**config.mk**
```make
export PLATFORM = asap7
export DESIGN_NAME = pw_sequence_ctrl
export DESIGN_NICKNAME = d
export VERILOG_FILES = /design/src/rtl/pw_sequence_ctrl.sv
export SDC_FILE = /design/constraint.sdc
export NUM_CORES = 1
export LEC_CHECK = 0
export BUFFER_PORTS_ARGS = -buffer_cell BUFx4_ASAP7_75t_R
export CAP_MARGIN = 20
export CORE_MARGIN = 1.5
export CORE_UTILIZATION = 47
export CORNER = BC
export CTS_BUF_LIST = BUFx4_ASAP7_75t_R BUFx8_ASAP7_75t_R
export CTS_CLUSTER_SIZE = 8
export DETAILED_ROUTE_END_ITERATION = 10
export PLACE_DENSITY = 0.68
export SYNTH_ARGS = -nofsm -noshare
export SYNTH_HDL_FRONTEND = slang
export SYNTH_SLANG_ARGS = --single-unit
```
**constraint.sdc**
```tcl
# times in ps, capacitances in fF
create_clock -name clkin -period 330 [get_ports clkin]
set_clock_uncertainty 15 [all_clocks]
set_input_delay 16.5 -clock clkin [delete_from_list [all_inputs] [get_ports clkin]]
set_output_delay 16.5 -clock clkin [all_outputs]
set_load 0.5 [all_outputs]
```
**src/rtl/pw_sequence_ctrl.sv**
```systemverilog
// pw_sequence_ctrl
// Password-entry sequencer. Rising edges on the four elongated key pulses
// become key symbols. A CODE_LEN-symbol entry is compared on the fly against
// PASSWORD without ever being stored. The controller drives unlock, fail and
// lockout status and exposes its FSM state on state_dbg.
//
// Press event: press_q is a one-cycle strobe registered from the key edges.
// It is valid for exactly one cycle and there is no back-pressure. The FSM
// consumes it only in IDLE and ENTRY. In every other state the strobe is
// dropped, not queued.
module pw_sequence_ctrl #(
    parameter int unsigned CODE_LEN    = 4,
    parameter logic [15:0] PASSWORD    = 16'h00E4,
    parameter int unsigned MAX_FAILS   = 3,
    parameter int unsigned TIMEOUT_CYC = 500_000_000,
    parameter int unsigned UNLOCK_CYC  = 300_000_000,
    parameter int unsigned LOCK_CYC    = 1_000_000_000,
    localparam int unsigned FCW = ($clog2(MAX_FAILS + 1) < 2) ? 2 : $clog2(MAX_FAILS + 1)
) (
    input  logic           clkin,
    input  logic           reset,
    input  logic           key_a,
    input  logic           key_b,
    input  logic           key_c,
    input  logic           key_d,
    output logic           unlock,
    output logic           fail,
    output logic           locked,
    output logic [3:0]     digit_cnt,
    output logic [FCW-1:0] fail_cnt,
    output logic [2:0]     state_dbg
);

    typedef enum logic [2:0] {
        S_IDLE     = 3'd0,
        S_ENTRY    = 3'd1,
        S_CHECK    = 3'd2,
        S_FAIL     = 3'd3,
        S_UNLOCKED = 3'd4,
        S_LOCKOUT  = 3'd5
    } state_t;

    // Terminal timer values: a phase lasting N cycles ends when the timer
    // has counted N-1 cycles past entry.
    localparam logic [31:0]    TO_LAST  = (TIMEOUT_CYC > 0) ? 32'(TIMEOUT_CYC - 1) : 32'd0;
    localparam logic [31:0]    UN_LAST  = (UNLOCK_CYC  > 0) ? 32'(UNLOCK_CYC  - 1) : 32'd0;
    localparam logic [31:0]    LK_LAST  = (LOCK_CYC    > 0) ? 32'(LOCK_CYC    - 1) : 32'd0;
    localparam logic [3:0]     CODE_LEN_C = 4'(CODE_LEN);
    localparam logic [FCW-1:0] MAX_F    = FCW'(MAX_FAILS);

    // ------------------------------------------------------------------
    // Key edge detection
    // ------------------------------------------------------------------
    logic [3:0] keys;
    logic [3:0] key_prev_q;
    logic [3:0] rise;
    logic       press_d, press_q;
    logic       multi_d, multi_q;
    logic [1:0] sym_d, sym_q;

    assign keys = {key_d, key_c, key_b, key_a};
    assign rise = keys & ~key_prev_q;

    // Decode this cycle's rising edges into one press, its symbol and
    // whether more than one key rose together.
    always_comb begin
        press_d = |rise;
        multi_d = (rise & (rise - 4'd1)) != 4'd0;
        sym_d   = 2'd0;
        if (rise[3]) begin
            sym_d = 2'd3;
        end else if (rise[2]) begin
            sym_d = 2'd2;
        end else if (rise[1]) begin
            sym_d = 2'd1;
        end
    end

    // Register the press strobe. The edge history follows live key levels
    // even in reset, so a key held across reset never looks like a press.
    always_ff @(posedge clkin) begin
        key_prev_q <= keys;
        if (reset) begin
            press_q <= 1'b0;
            multi_q <= 1'b0;
            sym_q   <= 2'd0;
        end else begin
            press_q <= press_d;
            multi_q <= multi_d;
            sym_q   <= sym_d;
        end
    end

    // ------------------------------------------------------------------
    // Sequencer FSM
    // ------------------------------------------------------------------
    state_t         state_q, state_d;
    logic [3:0]     digit_cnt_q, digit_cnt_d;
    logic           mismatch_q, mismatch_d;
    logic [FCW-1:0] fail_cnt_q, fail_cnt_d;
    logic [31:0]    timer_q, timer_d;
    logic [1:0]     exp_sym;
    logic           sym_bad;
    logic [FCW-1:0] fail_inc;

    // Symbol expected at the current position. An invalid multi-key press
    // is always treated as wrong.
    assign exp_sym  = PASSWORD[{digit_cnt_q[2:0], 1'b0} +: 2];
    assign sym_bad  = multi_q | (sym_q != exp_sym);
    assign fail_inc = (fail_cnt_q == MAX_F) ? fail_cnt_q : fail_cnt_q + FCW'(1);

    // Next-state, counter and timer logic.
    always_comb begin
        state_d     = state_q;
        digit_cnt_d = digit_cnt_q;
        mismatch_d  = mismatch_q;
        fail_cnt_d  = fail_cnt_q;
        timer_d     = timer_q;
        unique case (state_q)
            S_IDLE: begin
                timer_d = 32'd0;
                if (press_q) begin
                    state_d     = S_ENTRY;
                    digit_cnt_d = 4'd1;
                    mismatch_d  = sym_bad;
                end
            end
            S_ENTRY: begin
                if (digit_cnt_q >= CODE_LEN_C) begin
                    // Entry complete; any press arriving now is dropped.
                    state_d = S_CHECK;
                    timer_d = 32'd0;
                end else if (press_q) begin
                    digit_cnt_d = digit_cnt_q + 4'd1;
                    mismatch_d  = mismatch_q | sym_bad;
                    timer_d     = 32'd0;
                end else if (timer_q >= TO_LAST) begin
                    // Abandoned entry: no failure is recorded.
                    state_d     = S_IDLE;
                    digit_cnt_d = 4'd0;
                    mismatch_d  = 1'b0;
                    timer_d     = 32'd0;
                end else begin
                    timer_d = timer_q + 32'd1;
                end
            end
            S_CHECK: begin
                timer_d    = 32'd0;
                mismatch_d = 1'b0;
                if (!mismatch_q) begin
                    state_d     = S_UNLOCKED;
                    fail_cnt_d  = '0;
                    digit_cnt_d = 4'd0;
                end else begin
                    state_d = S_FAIL;
                end
            end
            S_FAIL: begin
                timer_d     = 32'd0;
                digit_cnt_d = 4'd0;
                fail_cnt_d  = fail_inc;
                if (fail_inc == MAX_F) begin
                    state_d = S_LOCKOUT;
                end else begin
                    state_d = S_IDLE;
                end
            end
            S_UNLOCKED: begin
                if (timer_q >= UN_LAST) begin
                    state_d = S_IDLE;
                    timer_d = 32'd0;
                end else begin
                    timer_d = timer_q + 32'd1;
                end
            end
            S_LOCKOUT: begin
                if (timer_q >= LK_LAST) begin
                    state_d    = S_IDLE;
                    fail_cnt_d = '0;
                    timer_d    = 32'd0;
                end else begin
                    timer_d = timer_q + 32'd1;
                end
            end
            default: begin
                state_d     = S_IDLE;
                digit_cnt_d = 4'd0;
                mismatch_d  = 1'b0;
                fail_cnt_d  = '0;
                timer_d     = 32'd0;
            end
        endcase
    end

    // State, counters and timer registers with synchronous reset.
    always_ff @(posedge clkin) begin
        if (reset) begin
            state_q     <= S_IDLE;
            digit_cnt_q <= 4'd0;
            mismatch_q  <= 1'b0;
            fail_cnt_q  <= '0;
            timer_q     <= 32'd0;
        end else begin
            state_q     <= state_d;
            digit_cnt_q <= digit_cnt_d;
            mismatch_q  <= mismatch_d;
            fail_cnt_q  <= fail_cnt_d;
            timer_q     <= timer_d;
        end
    end

    assign unlock    = (state_q == S_UNLOCKED);
    assign fail      = (state_q == S_FAIL);
    assign locked    = (state_q == S_LOCKOUT);
    assign digit_cnt = digit_cnt_q;
    assign fail_cnt  = fail_cnt_q;
    assign state_dbg = state_q;

endmodule

```
# After elaboration in Yosys (flattened, before gate mapping)
# Cells that the tools add are included.
[totals] ff_bits=50 input_bits=6 output_inout_bits=12 word_cells=85
[classes] add_sub_neg=4 magnitude_cmp=4 eq_ne=16 n_shift=1 mux=33 bitwise=8 n_reduce_logical=10
[op_table] operator="32-bit 2-to-1 mux" n=5
[op_table] operator="32-bit case mux with 3 select lines" n=1
[op_table] operator="32-bit by 29-bit greater-or-equal comparator with 1-bit output, second input constant" n=2
[op_table] operator="32-bit by 1-bit adder with 32-bit output, second input constant" n=1
[op_table] operator="32-bit by 30-bit greater-or-equal comparator with 1-bit output, second input constant" n=1
[op_table] operator="3-bit 2-to-1 mux" n=8
[op_table] operator="4-bit 2-to-1 mux" n=5
[op_table] operator="3-bit case mux with 6 select lines" n=1
[op_table] operator="4-bit case mux with 4 select lines" n=1
[op_table] operator="16-bit by 5-bit indexed part select with 2-bit output, first input constant" n=1
[op_table] operator="2-bit 2-to-1 mux" n=5
[op_table] operator="5-bit AND reduction" n=2
[op_table] operator="3-bit != test, second input constant" n=3
[op_table] operator="4-bit AND" n=2
[op_table] operator="2-bit case mux with 4 select lines" n=1
[op_table] operator="3-bit by 2-bit equality test with 1-bit output, second input constant" n=2
[op_table] operator="3-bit equality test, second input constant" n=2
[op_table] operator="2-bit != test, second input constant" n=3
[op_table] operator="3-bit OR reduction" n=2
[op_table] operator="1-bit 2-to-1 mux" n=5
[op_table] operator="4-bit by 1-bit adder with 4-bit output, second input constant" n=1
[op_table] operator="2-bit equality test, second input constant" n=2
[op_table] operator="4-bit by 3-bit greater-or-equal comparator with 1-bit output, second input constant" n=1
[op_table] operator="2-bit by 1-bit != test with 1-bit output, second input constant" n=2
[op_table] operator="14 further kinds" n=17

# Longest topological paths before layout
# Gate-level depths: netlist (run 1).
[depth] word_depth=7 ltp_mapped=10 mapped_depth_nobuf=7

# Worst setup path after synthesis (run 1)
# Ideal clock, no wire load.
[synth_path] path_type="reg2reg" startpoint="reg timer_q[0]" endpoint="reg timer_q[28]" setup_time_ps=14.9 t_arrival_ps=249.2 required_time_ps=300.1 path_slack_ps=50.9 path_stages_with_launch=9 path_buffers=1 period_less_slack_ps=279.1 path_cell_list="DFFHQNx1 > OR4x1 > BUFx3 > OR3x2 > OR3x2 > OR4x1 > OR2x2 > XOR2x2 > AND2x4"
[synth_between] elab_chain_len=5 elab_cells_between_ends=10 cone_classes="1 x add/sub; 3 x order compare; 6 x mux"
[synth_lines] item="start, declared" line_no="101" text="logic [31:0] timer_q, timer_d;"
[synth_lines] item="start signal, assigned" line_no="208" text="timer_q <= timer_d;"
[synth_lines] item="32-bit by 1-bit adder with 32-bit output / 32-bit by 29-bit greater-or-equal comparator with 1-bit output (equally long branches)"
[synth_lines] item="32-bit 2-to-1 mux" line_no="137" text="end else if (timer_q >= TO_LAST) begin"
[synth_lines] item="32-bit 2-to-1 mux" line_no="133" text="end else if (press_q) begin"
[synth_lines] item="32-bit 2-to-1 mux" line_no="129" text="if (digit_cnt_q >= CODE_LEN_C) begin"
[synth_lines] item="32-bit case mux with 3 select lines (*)" line_no="119" text="unique case (state_q)"
# Every way passes the cells marked *; elsewhere a longest branch is shown, timed or not.
# A chain may end at the register's enable or synchronous reset.

# Worst setup path after layout (run 1)
[layout_path] startpoint="reg timer_q[4]" endpoint="reg timer_q[28]"
# Same word-level chain as after synthesis.

==> results of run 1 <==
[power by group]
| part | switching [uW] | internal, uW | leakage (uW) |
|---|---|---|---|
| Sequential | 4.41 | 232 | 0.00816 |
| Clock | 78.3 | 42.2 | 0.000560 |
| Combinational | 26.1 | 28.5 | 0.0198 |
| Total | 109 | 303 | 0.0285 |
[metal layers]
layer	up-vias	track usage
M2	1477	0.138
M4	13	0.0128
M1	1137	-
M3	120	0.106
M6	0	0
M5	0	0.0112
M7	-	0
[synthesized netlist by cell type]
master    count
NAND3x1       1
OR3x2         2
NOR2x1        6
AND2x2       13
NAND2x1      29
INVx1        21
BUFx2        12
OAI21x1      10
AOI22x1       1
AOI221x1      3
AND3x2       10
OR3x1        21
AO21x1       12
AO221x1       2
AND3x1       28
OR2x2        17
OA31x2        3
AO32x1        4
AO22x1        1
AND4x1        3
OR5x1         4
MAJx2         1
BUFx6f        3
OA21x2        7
DFFHQNx1     50
AOI21x1       3
AO31x2        1
BUFx3         2
XOR2x2        6
XNOR2x2       5
AND2x4        3
INVx3         1
OR4x1        13
OA211x2       8
OA22x2        1
[worst max-delay path: stages (launching register included)]
cell	delay, ps
DFFHQNx1	49
OR4x1	38
OR3x2	35
OR3x2	35
OR4x1	34
OR2x2	23
XOR2x2	26
AND2x4	13
[state kept, by name, indices dropped and copies added, names as in the netlist, 2 cells and up]
name / count
state_dbg: 3
exp_sym: 2
key_prev_q: 4
digit_cnt: 4
sym_q: 2
timer_q: 30
fail_cnt: 2
[final timing paths]
kind             endpoint  slack (ps)  depth (start not counted)
max           timer_q[28]          53                          7
min          digit_cnt[2]           2                          4
max reg2reg   timer_q[28]          53                          7
min reg2reg   fail_cnt[1]          29                          1
[timing repair]
action	in CTS	in global routing
hold buffers	19	0
setup endpoints to repair	0	0
endpoints found under the hold margin	15	0
[placed cells by master, fill, tap and decap left out, types with 4 or more instances in the layout]
cell type / count
AND2x2: 13
AND3x1: 28
AND3x2: 10
AO21x1: 12
AO32x1: 4
BUFx2: 19
BUFx3: 4
BUFx4: 22
DFFHQNx1: 50
INVx1: 21
NAND2x1: 29
NOR2x1: 6
OA211x2: 8
OA21x2: 7
OAI21x1: 10
OR2x2: 17
OR3x1: 21
OR4x1: 13
OR5x1: 4
XNOR2x2: 5
XOR2x2: 6
[kinds of logic after synthesis]
kind of cell | after synthesis
AOI/OAI and AO/OA | 56
and+or+nand+nor | 150
xor gates and xnor gates | 11
DFF | 50
buffers and inverters | 39
adders and majority gates | 1
[cell type report]
cell class,instances,area (sq um)
fillers,435,37.4
multi-input cells,218,22.7
flip-flops and latches,50,14.6
repair buffers,40,3.47
well taps,66,1.92
inverters,22,0.991
clock buffers,5,0.510
clock inverters,3,0.248
[stage by stage]
| stage | hold WS (ps) | cell area (sq um) | utilization | total power (uW) |
|---|---|---|---|---|
| 3_5_place_dp | 8.98 | 42.3 | 0.517 | 296 |
| 3_3_place_gp | 8.94 | 42.3 | 0.517 | 296 |
| 2_1_floorplan | -7.70 | 39.7 | - | 289 |
| 4_1_cts | 2.67 | 44.4 | 0.543 | 414 |
| 6_report | 1.72 | 44.4 | 0.543 | 412 |
| 5_1_grt | 3.80 | 44.4 | 0.543 | 425 |
==> metrics.cfg, run 1 <==
[status]
outcome=finished clean

[die]
dieArea_sq_um=149
die_height_um=12.2
core_sq_um=81.8
placementRows=33
ios=18
initial_core_util=0.486
die_w_um=12.2

[route]
drt_wl_total_um=661
dr.max_layer_used=M5
dr_wl_m3_um=313
drtPass1Iterations=4
vias_per_cell=6.80
drt-wirelength-per-cell_um=1.64
drt-initial-drc-count=80
drtAntennaViolNets=0
m4_length_um=42
wl_m2_um=294
vias=2747
drc=0

[placed_design]
dp_hpwl_um=476
post-place-ws_ps=50.8
place_congestion=0.514
place_inst=377
io_buffers=17

[sta]
setup_viol=0
rsz0062_at_grt=false
slew_headroom=0.745
setup_ws_ps=52.9
max_freq_ghz=3.61
final_hold_viol_count=0
fin_crit_sh=0.840
setup-tns-final_ps=0
final-max-slew-violation-count=0
min_period_ps=277
worst_pin_slew_ps=81.5

[synthesis]
yosysSeqAreaShare=0.367
netlist_instances=307
synth_area_sq_um=39.7
synth_compound_area_frac=0.174
synth_nets=313
ys_warn_count=1
synth-adder-area-share=0.00330
synthSimpleGateAreaFrac=0.350
synth-seq-cells=50
synth_comb_area_leader=simple AND/OR/NAND/NOR gates
synth_top_area_share=0.367
synth_top_cell_by_area=DFFHQNx1
synth_xor_area_frac=0.0444
avgSynthCellArea_sq_um=0.129
yosys.cell_types.count=35
synth_area_leaders=DFFHQNx1, NAND2x1, AND3x1, OR3x1, OR2x2

[grt]
grt_max_degree=23
grt.total_usage=0.0553
grt_pass1_vias=2530
grt_overflow_total=0
grt_pass1_wl_um=1120

[finish]
stdcell_count=404
diodes=0
area_delta_synth_final_pct=11.7
drive_gt1_frac=0.373
fin_nets=343

[worst_setup_path]
critPathLaunch=timer_q[4]
critPathArrivalTime_ps=299
cp_max_fo=7
startpoint_type=register
cp-end-kind=register
worstPathRequired_ps=352
r2r-start=timer_q[4]
path_class=register to register

[clock_tree]
cts_root_buffer=BUFx4
cts_buffers=5
clkSinkCount=50
post_cts_resized=0
clk_path_buf_depth=2
cts_tree=done
h-tree-depth=2
clkTransAtPathRegs_ps=23
clk_latency_ps=44
cts_setup_buffers=0

[pwr]
p_per_area_nw_per_um2=9280
leakage_uw=0.0285
ir_drop_v=0.00248

[flow_run]
cap_violations=0

[min_path]
hold_start=reset
hold_path_class=input pin to register

Note: power is estimated with default switching activity, not from simulation.
==> run 2: changes to the inputs <==
Settings changed: ABC_AREA set to 1, PLACE_DENSITY 0.68 to 0.7.
Clock period 330 ps to 240 ps, I/O delays scaled along.
==> run 2 against run 1 <==
Effect of this change: count of clock-buffer cells in the layout up 1; via count is 10% higher; combinational power rose to 4.0 times the previous value; register-to-register slack got worse by 44 ps; largest power group unchanged; core utilization up 3.4 points; hold slack improved by 1.3 ps.
==> metrics.cfg, run 2 <==
[status]
outcome=finished clean

[die]
die_w_um=13.0
ios=18
die_height_um=13.0
placementRows=36
core_sq_um=96.6
dieArea_sq_um=169
initial_core_util=0.486

[worst_setup_path]
critPathArrivalTime_ps=252
startpoint_type=register
cp_common_cell=INVx1
path_class=register to register
critPathBufInv=3
cpPeakStageDelay_ps=52
r2r_setup_slack_ps=8
worstPathRequired_ps=260
ff2ff_path_depth=11
critPathSlowestCell=DFFHQNx2
cp_max_fo=14
crit_path_cell_trace=NOR2x1 -> AND2x2 -> NAND2x2 -> INVx1 -> NAND2x1 -> INVx1 -> AOI21x1 -> AND3x1 -> OAI21x1 -> BUFx6f -> NOR3x1
cp-end-kind=register
crit_cells=11
cp_top_family=simple AND/OR/NAND/NOR gates

[synthesis]
synth_nets=385
synth_area_sq_um=47.0
yosysSeqAreaShare=0.310
ys_top_cells_by_count=NOR2x1, DFFHQNx1, INVx1, NAND2x1, AND3x1
synthFlopType=DFFHQNx1
yosysMostFrequentCell=NOR2x1
ys_warn_count=1
synth_top_cell_by_area=DFFHQNx1
avgSynthCellArea_sq_um=0.124
yosys.cell_types.count=29
synth-seq-cells=50
synth_top_area_share=0.310
synth_area_leaders=DFFHQNx1, NOR2x1, XOR2x2, NOR2x2, NAND2x1
async_flop_share=0
netlist_instances=379

[clock_tree]
clkTransAtPathRegs_ps=24
h-tree-depth=2
clk_path_buf_depth=2
clkSinkCount=50
cts_root_buffer=BUFx4
cts_tree=done
cts_buffers=5
clk_latency_ps=45

[grt]
grt.total_usage=0.0582
grt_max_degree=17
grt_pass1_vias=3002
grt_overflow_total=0
grt_pass1_wl_um=1290

[route]
drt-initial-drc-count=22
vias=3029
drt-wirelength-per-cell_um=1.42
drtPass1Iterations=3
drtAntennaViolNets=0
drt_wl_total_um=744
drc=0
vias_per_cell=5.77
wl_m2_um=293
m4_length_um=41
dr_wl_m3_um=395

[placed_design]
place_inst=489
place_congestion=0.529
dp_hpwl_um=581
io_buffers=17

[min_path]
min_path_cells=5
hold_path_class=input pin to register

[sta]
final-max-slew-violation-count=0
final_hold_viol_count=0
max_freq_ghz=4.32
worst_pin_slew_ps=51.6
min_period_ps=232
slew_headroom=0.839
setup_viol=0
rsz0062_at_grt=true
fin_crit_sh=0.965

[finish]
fin_nets=458
stdcell_count=525
largest_reg_flops=30
diodes=0
largest-register=timer_q
post-route-util=0.577
final_common_cell=NOR2x1
area_delta_synth_final_pct=18.7
final_cell_mix=NOR2x1, INVx1, DFFHQNx1, BUFx3, NAND2x1
drive_gt1_frac=0.395

[pwr]
leakage_uw=0.0382
ir_drop_v=0.00540
p_per_area_nw_per_um2=13600

[flow_run]
cap_violations=0

[run 2: changes by cell type after synthesis, sizes merged, moves of 14 or more]
cell,previous run,this run
NOR2,6,81
OR2,17,1
AND3,38,24
INV,22,56
OR3,23,2
XOR2,6,20
[run 2: metrics by stage]
| step | power, uW | worst slack, ps | TNS [ps] | instance area, sq um | hold slack (ps) |
|---|---|---|---|---|---|
| 2_1_floorplan | 532 | 2.26 | 0 | 47.0 | -12.2 |
| 3_3_place_gp | 577 | 4.60 | 0 | 52.5 | 4.46 |
| 3_5_place_dp | 578 | 1.71 | 0 | 52.5 | 4.46 |
| 4_1_cts | 763 | 1.30 | 0 | 54.8 | 2.29 |
| 5_1_grt | 784 | -2.36 | -3.61 | 55.7 | 2.88 |
| 6_report | 759 | 8.48 | 0 | 55.7 | 3.05 |
[run 2: cell type report]
type                    count  area, sq um
multi-input cells         262         28.5
clock buffers               6        0.685
fillers                   494         40.9
inverters                  56         2.60
clock inverters             2        0.204
flip-flops and latches     50         14.7
well taps                  72         2.10
repair buffers             77         6.98
[run 2: what timing repair did]
| action | 4_1_cts | 5_1_grt |
|---|---|---|
| hold endpoints to repair | 16 | 0 |
| setup endpoints to repair | 0 | 29 |
| hold buffers | 20 | 0 |
| resized for setup | 0 | 6 |
| setup buffers | 0 | 8 |
[run 2: per-layer routing]
layer / GRT usage / vias up / part of all wire
M1: - / 1334 / -
M4: 0.0172 / 27 / 0.055
M3: 0.126 / 90 / 0.53
M6: 0 / 0 / 0
M7: 0 / - / 0
M2: 0.122 / 1578 / 0.39
M5: 0.0152 / 0 / 0.020
[run 2: final timing paths]
path / end / startpoint
setup / recovery: timer_q[4] / timer_q[27]
hold / removal: key_prev_q[1] / key_b
setup reg to reg: timer_q[4] / timer_q[27]
hold reg to reg: fail_cnt[0] / fail_cnt[0]
[run 2: power breakdown]
group / leakage [uW] / switching [uW] / internal, uW / total, uW
clock network: 0.000696 / 111 / 76.0 / 187
registers: 0.00843 / 16.1 / 337 / 353
logic: 0.0291 / 112 / 107 / 219
[run 2: logic make-up after synthesis]
| logic type | count (synthesis) | synth area share |
|---|---|---|
| AOI/OAI and AO/OA | 59 | 0.134 |
| xor gates and xnor gates | 26 | 0.0888 |
| buffers and inverters | 67 | 0.0829 |
| and+or+nand+nor | 177 | 0.384 |
| DFF | 50 | 0.310 |
[run 2: tightest hold or removal path: stages]
cell,delay (ps)
BUFx2,10
BUFx2,12
BUFx2,12
BUFx4,17
BUFx2,14
==> run 3: changes to the inputs <==
Settings changed: ABC_AREA 1 to 0, PLACE_DENSITY 0.7 to 0.71.
==> run 3 against run 2 <==
Effect of this change: the run now ends with negative setup slack unresolved; count of clock-buffer cells in the layout fell by 1; die area fell by 12%; largest cell class unchanged; first-iteration DRC count rose to 5.0 times the previous value; setup slack got worse by 12 ps; routed wire length fell by 2.2%; critical path type unchanged; core utilization rose by 4.2 points; clock power fell by 6%; cell count fell by 10%; design area fell by 9.1%.
==> metrics.cfg, run 3 (synthesized netlist as in run 1, its figures left out) <==
[pwr]
switching_power_uw=159
power.share.combinational=0.142
p_int_uw=425
total_power_uw=583
ir_drop_v=0.00342
leakage_uw=0.0385
switching_share=0.272
p_per_area_nw_per_um2=11500
pwr-share-clk=0.299
p_seq_frac=0.558

[clock_tree]
clk_latency_ps=45
clkTransAtPathRegs_ps=22
cts_root_buffer=BUFx4
clk_path_buf_depth=2
h-tree-depth=2
cts_buffers=5
cts_tree=done
clkSinkCount=50

[finish]
seqCellArea_sq_um=14.6
post-route-util=0.619
fin_nets=409
drive_gt1_frac=0.475
final_common_cell=BUFx3
area_delta_synth_final_pct=27.5
diodes=0
final_cell_mix=BUFx3, DFFHQNx1, NAND2x1, AND3x1, BUFx4
fill_cells=419
largest_reg_flops=30
multi_input_area_sq_um=22.7
largest-register=timer_q

[flow_run]
cap_violations=0

[worst_setup_path]
worstPathRequired_ps=271
critPathArrivalTime_ps=275
startpoint_type=register
critPathSlowestCell=DFFHQNx1
r2r_setup_slack_ps=-4
path_class=register to register
cp_max_fo=7
cpPeakStageDelay_ps=48
cp-end-kind=register
crit_path_cell_trace=OR4x1 -> OR4x1 -> OR5x1 -> AND3x2 -> AO221x1 -> AND2x4 -> BUFx6f -> AND2x4

[route]
drt-initial-drc-count=109
drt_wl_total_um=728
drtAntennaViolNets=0
drc=0
drtPass1Iterations=4
drt-wirelength-per-cell_um=1.55
vias=3037
vias_per_cell=6.46

[die]
ios=18
dieArea_sq_um=149
initial_core_util=0.486
placementRows=33
core_sq_um=81.8
die_height_um=12.2
die_w_um=12.2

[min_path]
hold_path_class=input pin to register

[sta]
final_hold_viol_count=0
setup_ws_ps=-3.56
min_period_ps=244
rsz0062_at_grt=true
final-max-slew-violation-count=0
whs_ps=4.12
setup_viol=18
fin_crit_sh=1.01
setup-tns-final_ps=-30.8
max_freq_ghz=4.11
worst_pin_slew_ps=50.8
slew_headroom=0.841

[status]
outcome=finished, violations left
failed_checks=negative setup slack

[grt]
grt_max_degree=18
grt_pass1_vias=2840
grt_pass1_wl_um=1240
grt_overflow_total=0
grt.total_usage=0.0610

[placed_design]
place_congestion=0.516
io_buffers=17
dp_hpwl_um=545

-- run 3: worst max-delay path: cells and delay by family (launching register included) --
| kind | cells | cell delay (ps) |
|---|---|---|
| buf+inv | 1 | 16 |
| simple gates | 6 | 138 |
| flops | 1 | 48 |
| compound gates | 1 | 25 |
-- run 3: per-layer routing --
layer	global-route usage	wire (um)
M3	0.126	365
M4	0.0141	49
M5	0.0129	15
M2	0.141	298
M7	0	0
M6	0	0
-- run 3: metrics by stage --
stage	cells	setup slack (ps)	instance area, sq um
3_3_place_gp	432	-15.1	47.3
6_report	470	-3.56	50.7
4_1_cts	467	-1.56	50.4
5_1_grt	470	-8.75	50.7
3_5_place_dp	432	-17.2	47.3
2_1_floorplan	307	-38.6	39.7
-- run 3: timing repair --
| action | 4_1_cts | 5_1_grt |
|---|---|---|
| resized for setup | 1 | 0 |
| hold buffers | 19 | 0 |
| hold endpoints to repair | 18 | 0 |
| pin swaps | 12 | 3 |
| gates cloned | 1 | 0 |
| setup buffers | 7 | 3 |
| setup endpoints to repair | 21 | 21 |
-- run 3: power by group through the flow --
stage / registers (uW) / logic, uW / clock network (uW)
after floorplan: 337 / 61.2 / 0
after global placement: 338 / 75.4 / 0
after detailed placement: 338 / 75.6 / 0
after CTS: 326 / 82.8 / 176
after global routing: 326 / 86.7 / 186
final: 326 / 83.1 / 175
-- run 3: final timing paths --
kind | from | to | cells after the start
max | timer_q[25] | timer_q[28] | 8
min | key_a | key_prev_q[0] | 5
max reg2reg | timer_q[25] | timer_q[28] | 8
min reg2reg | fail_cnt[1] | fail_cnt[1] | 1
-- run 3: layout make-up --
cell class	instances	share of cell area
multi-input combinational	218	0.448
tap	66	0.0380
clock buffer	5	0.0101
clock inverter	3	0.00978
sequential	50	0.288
inverter	22	0.0196
timing repair buffer	106	0.187
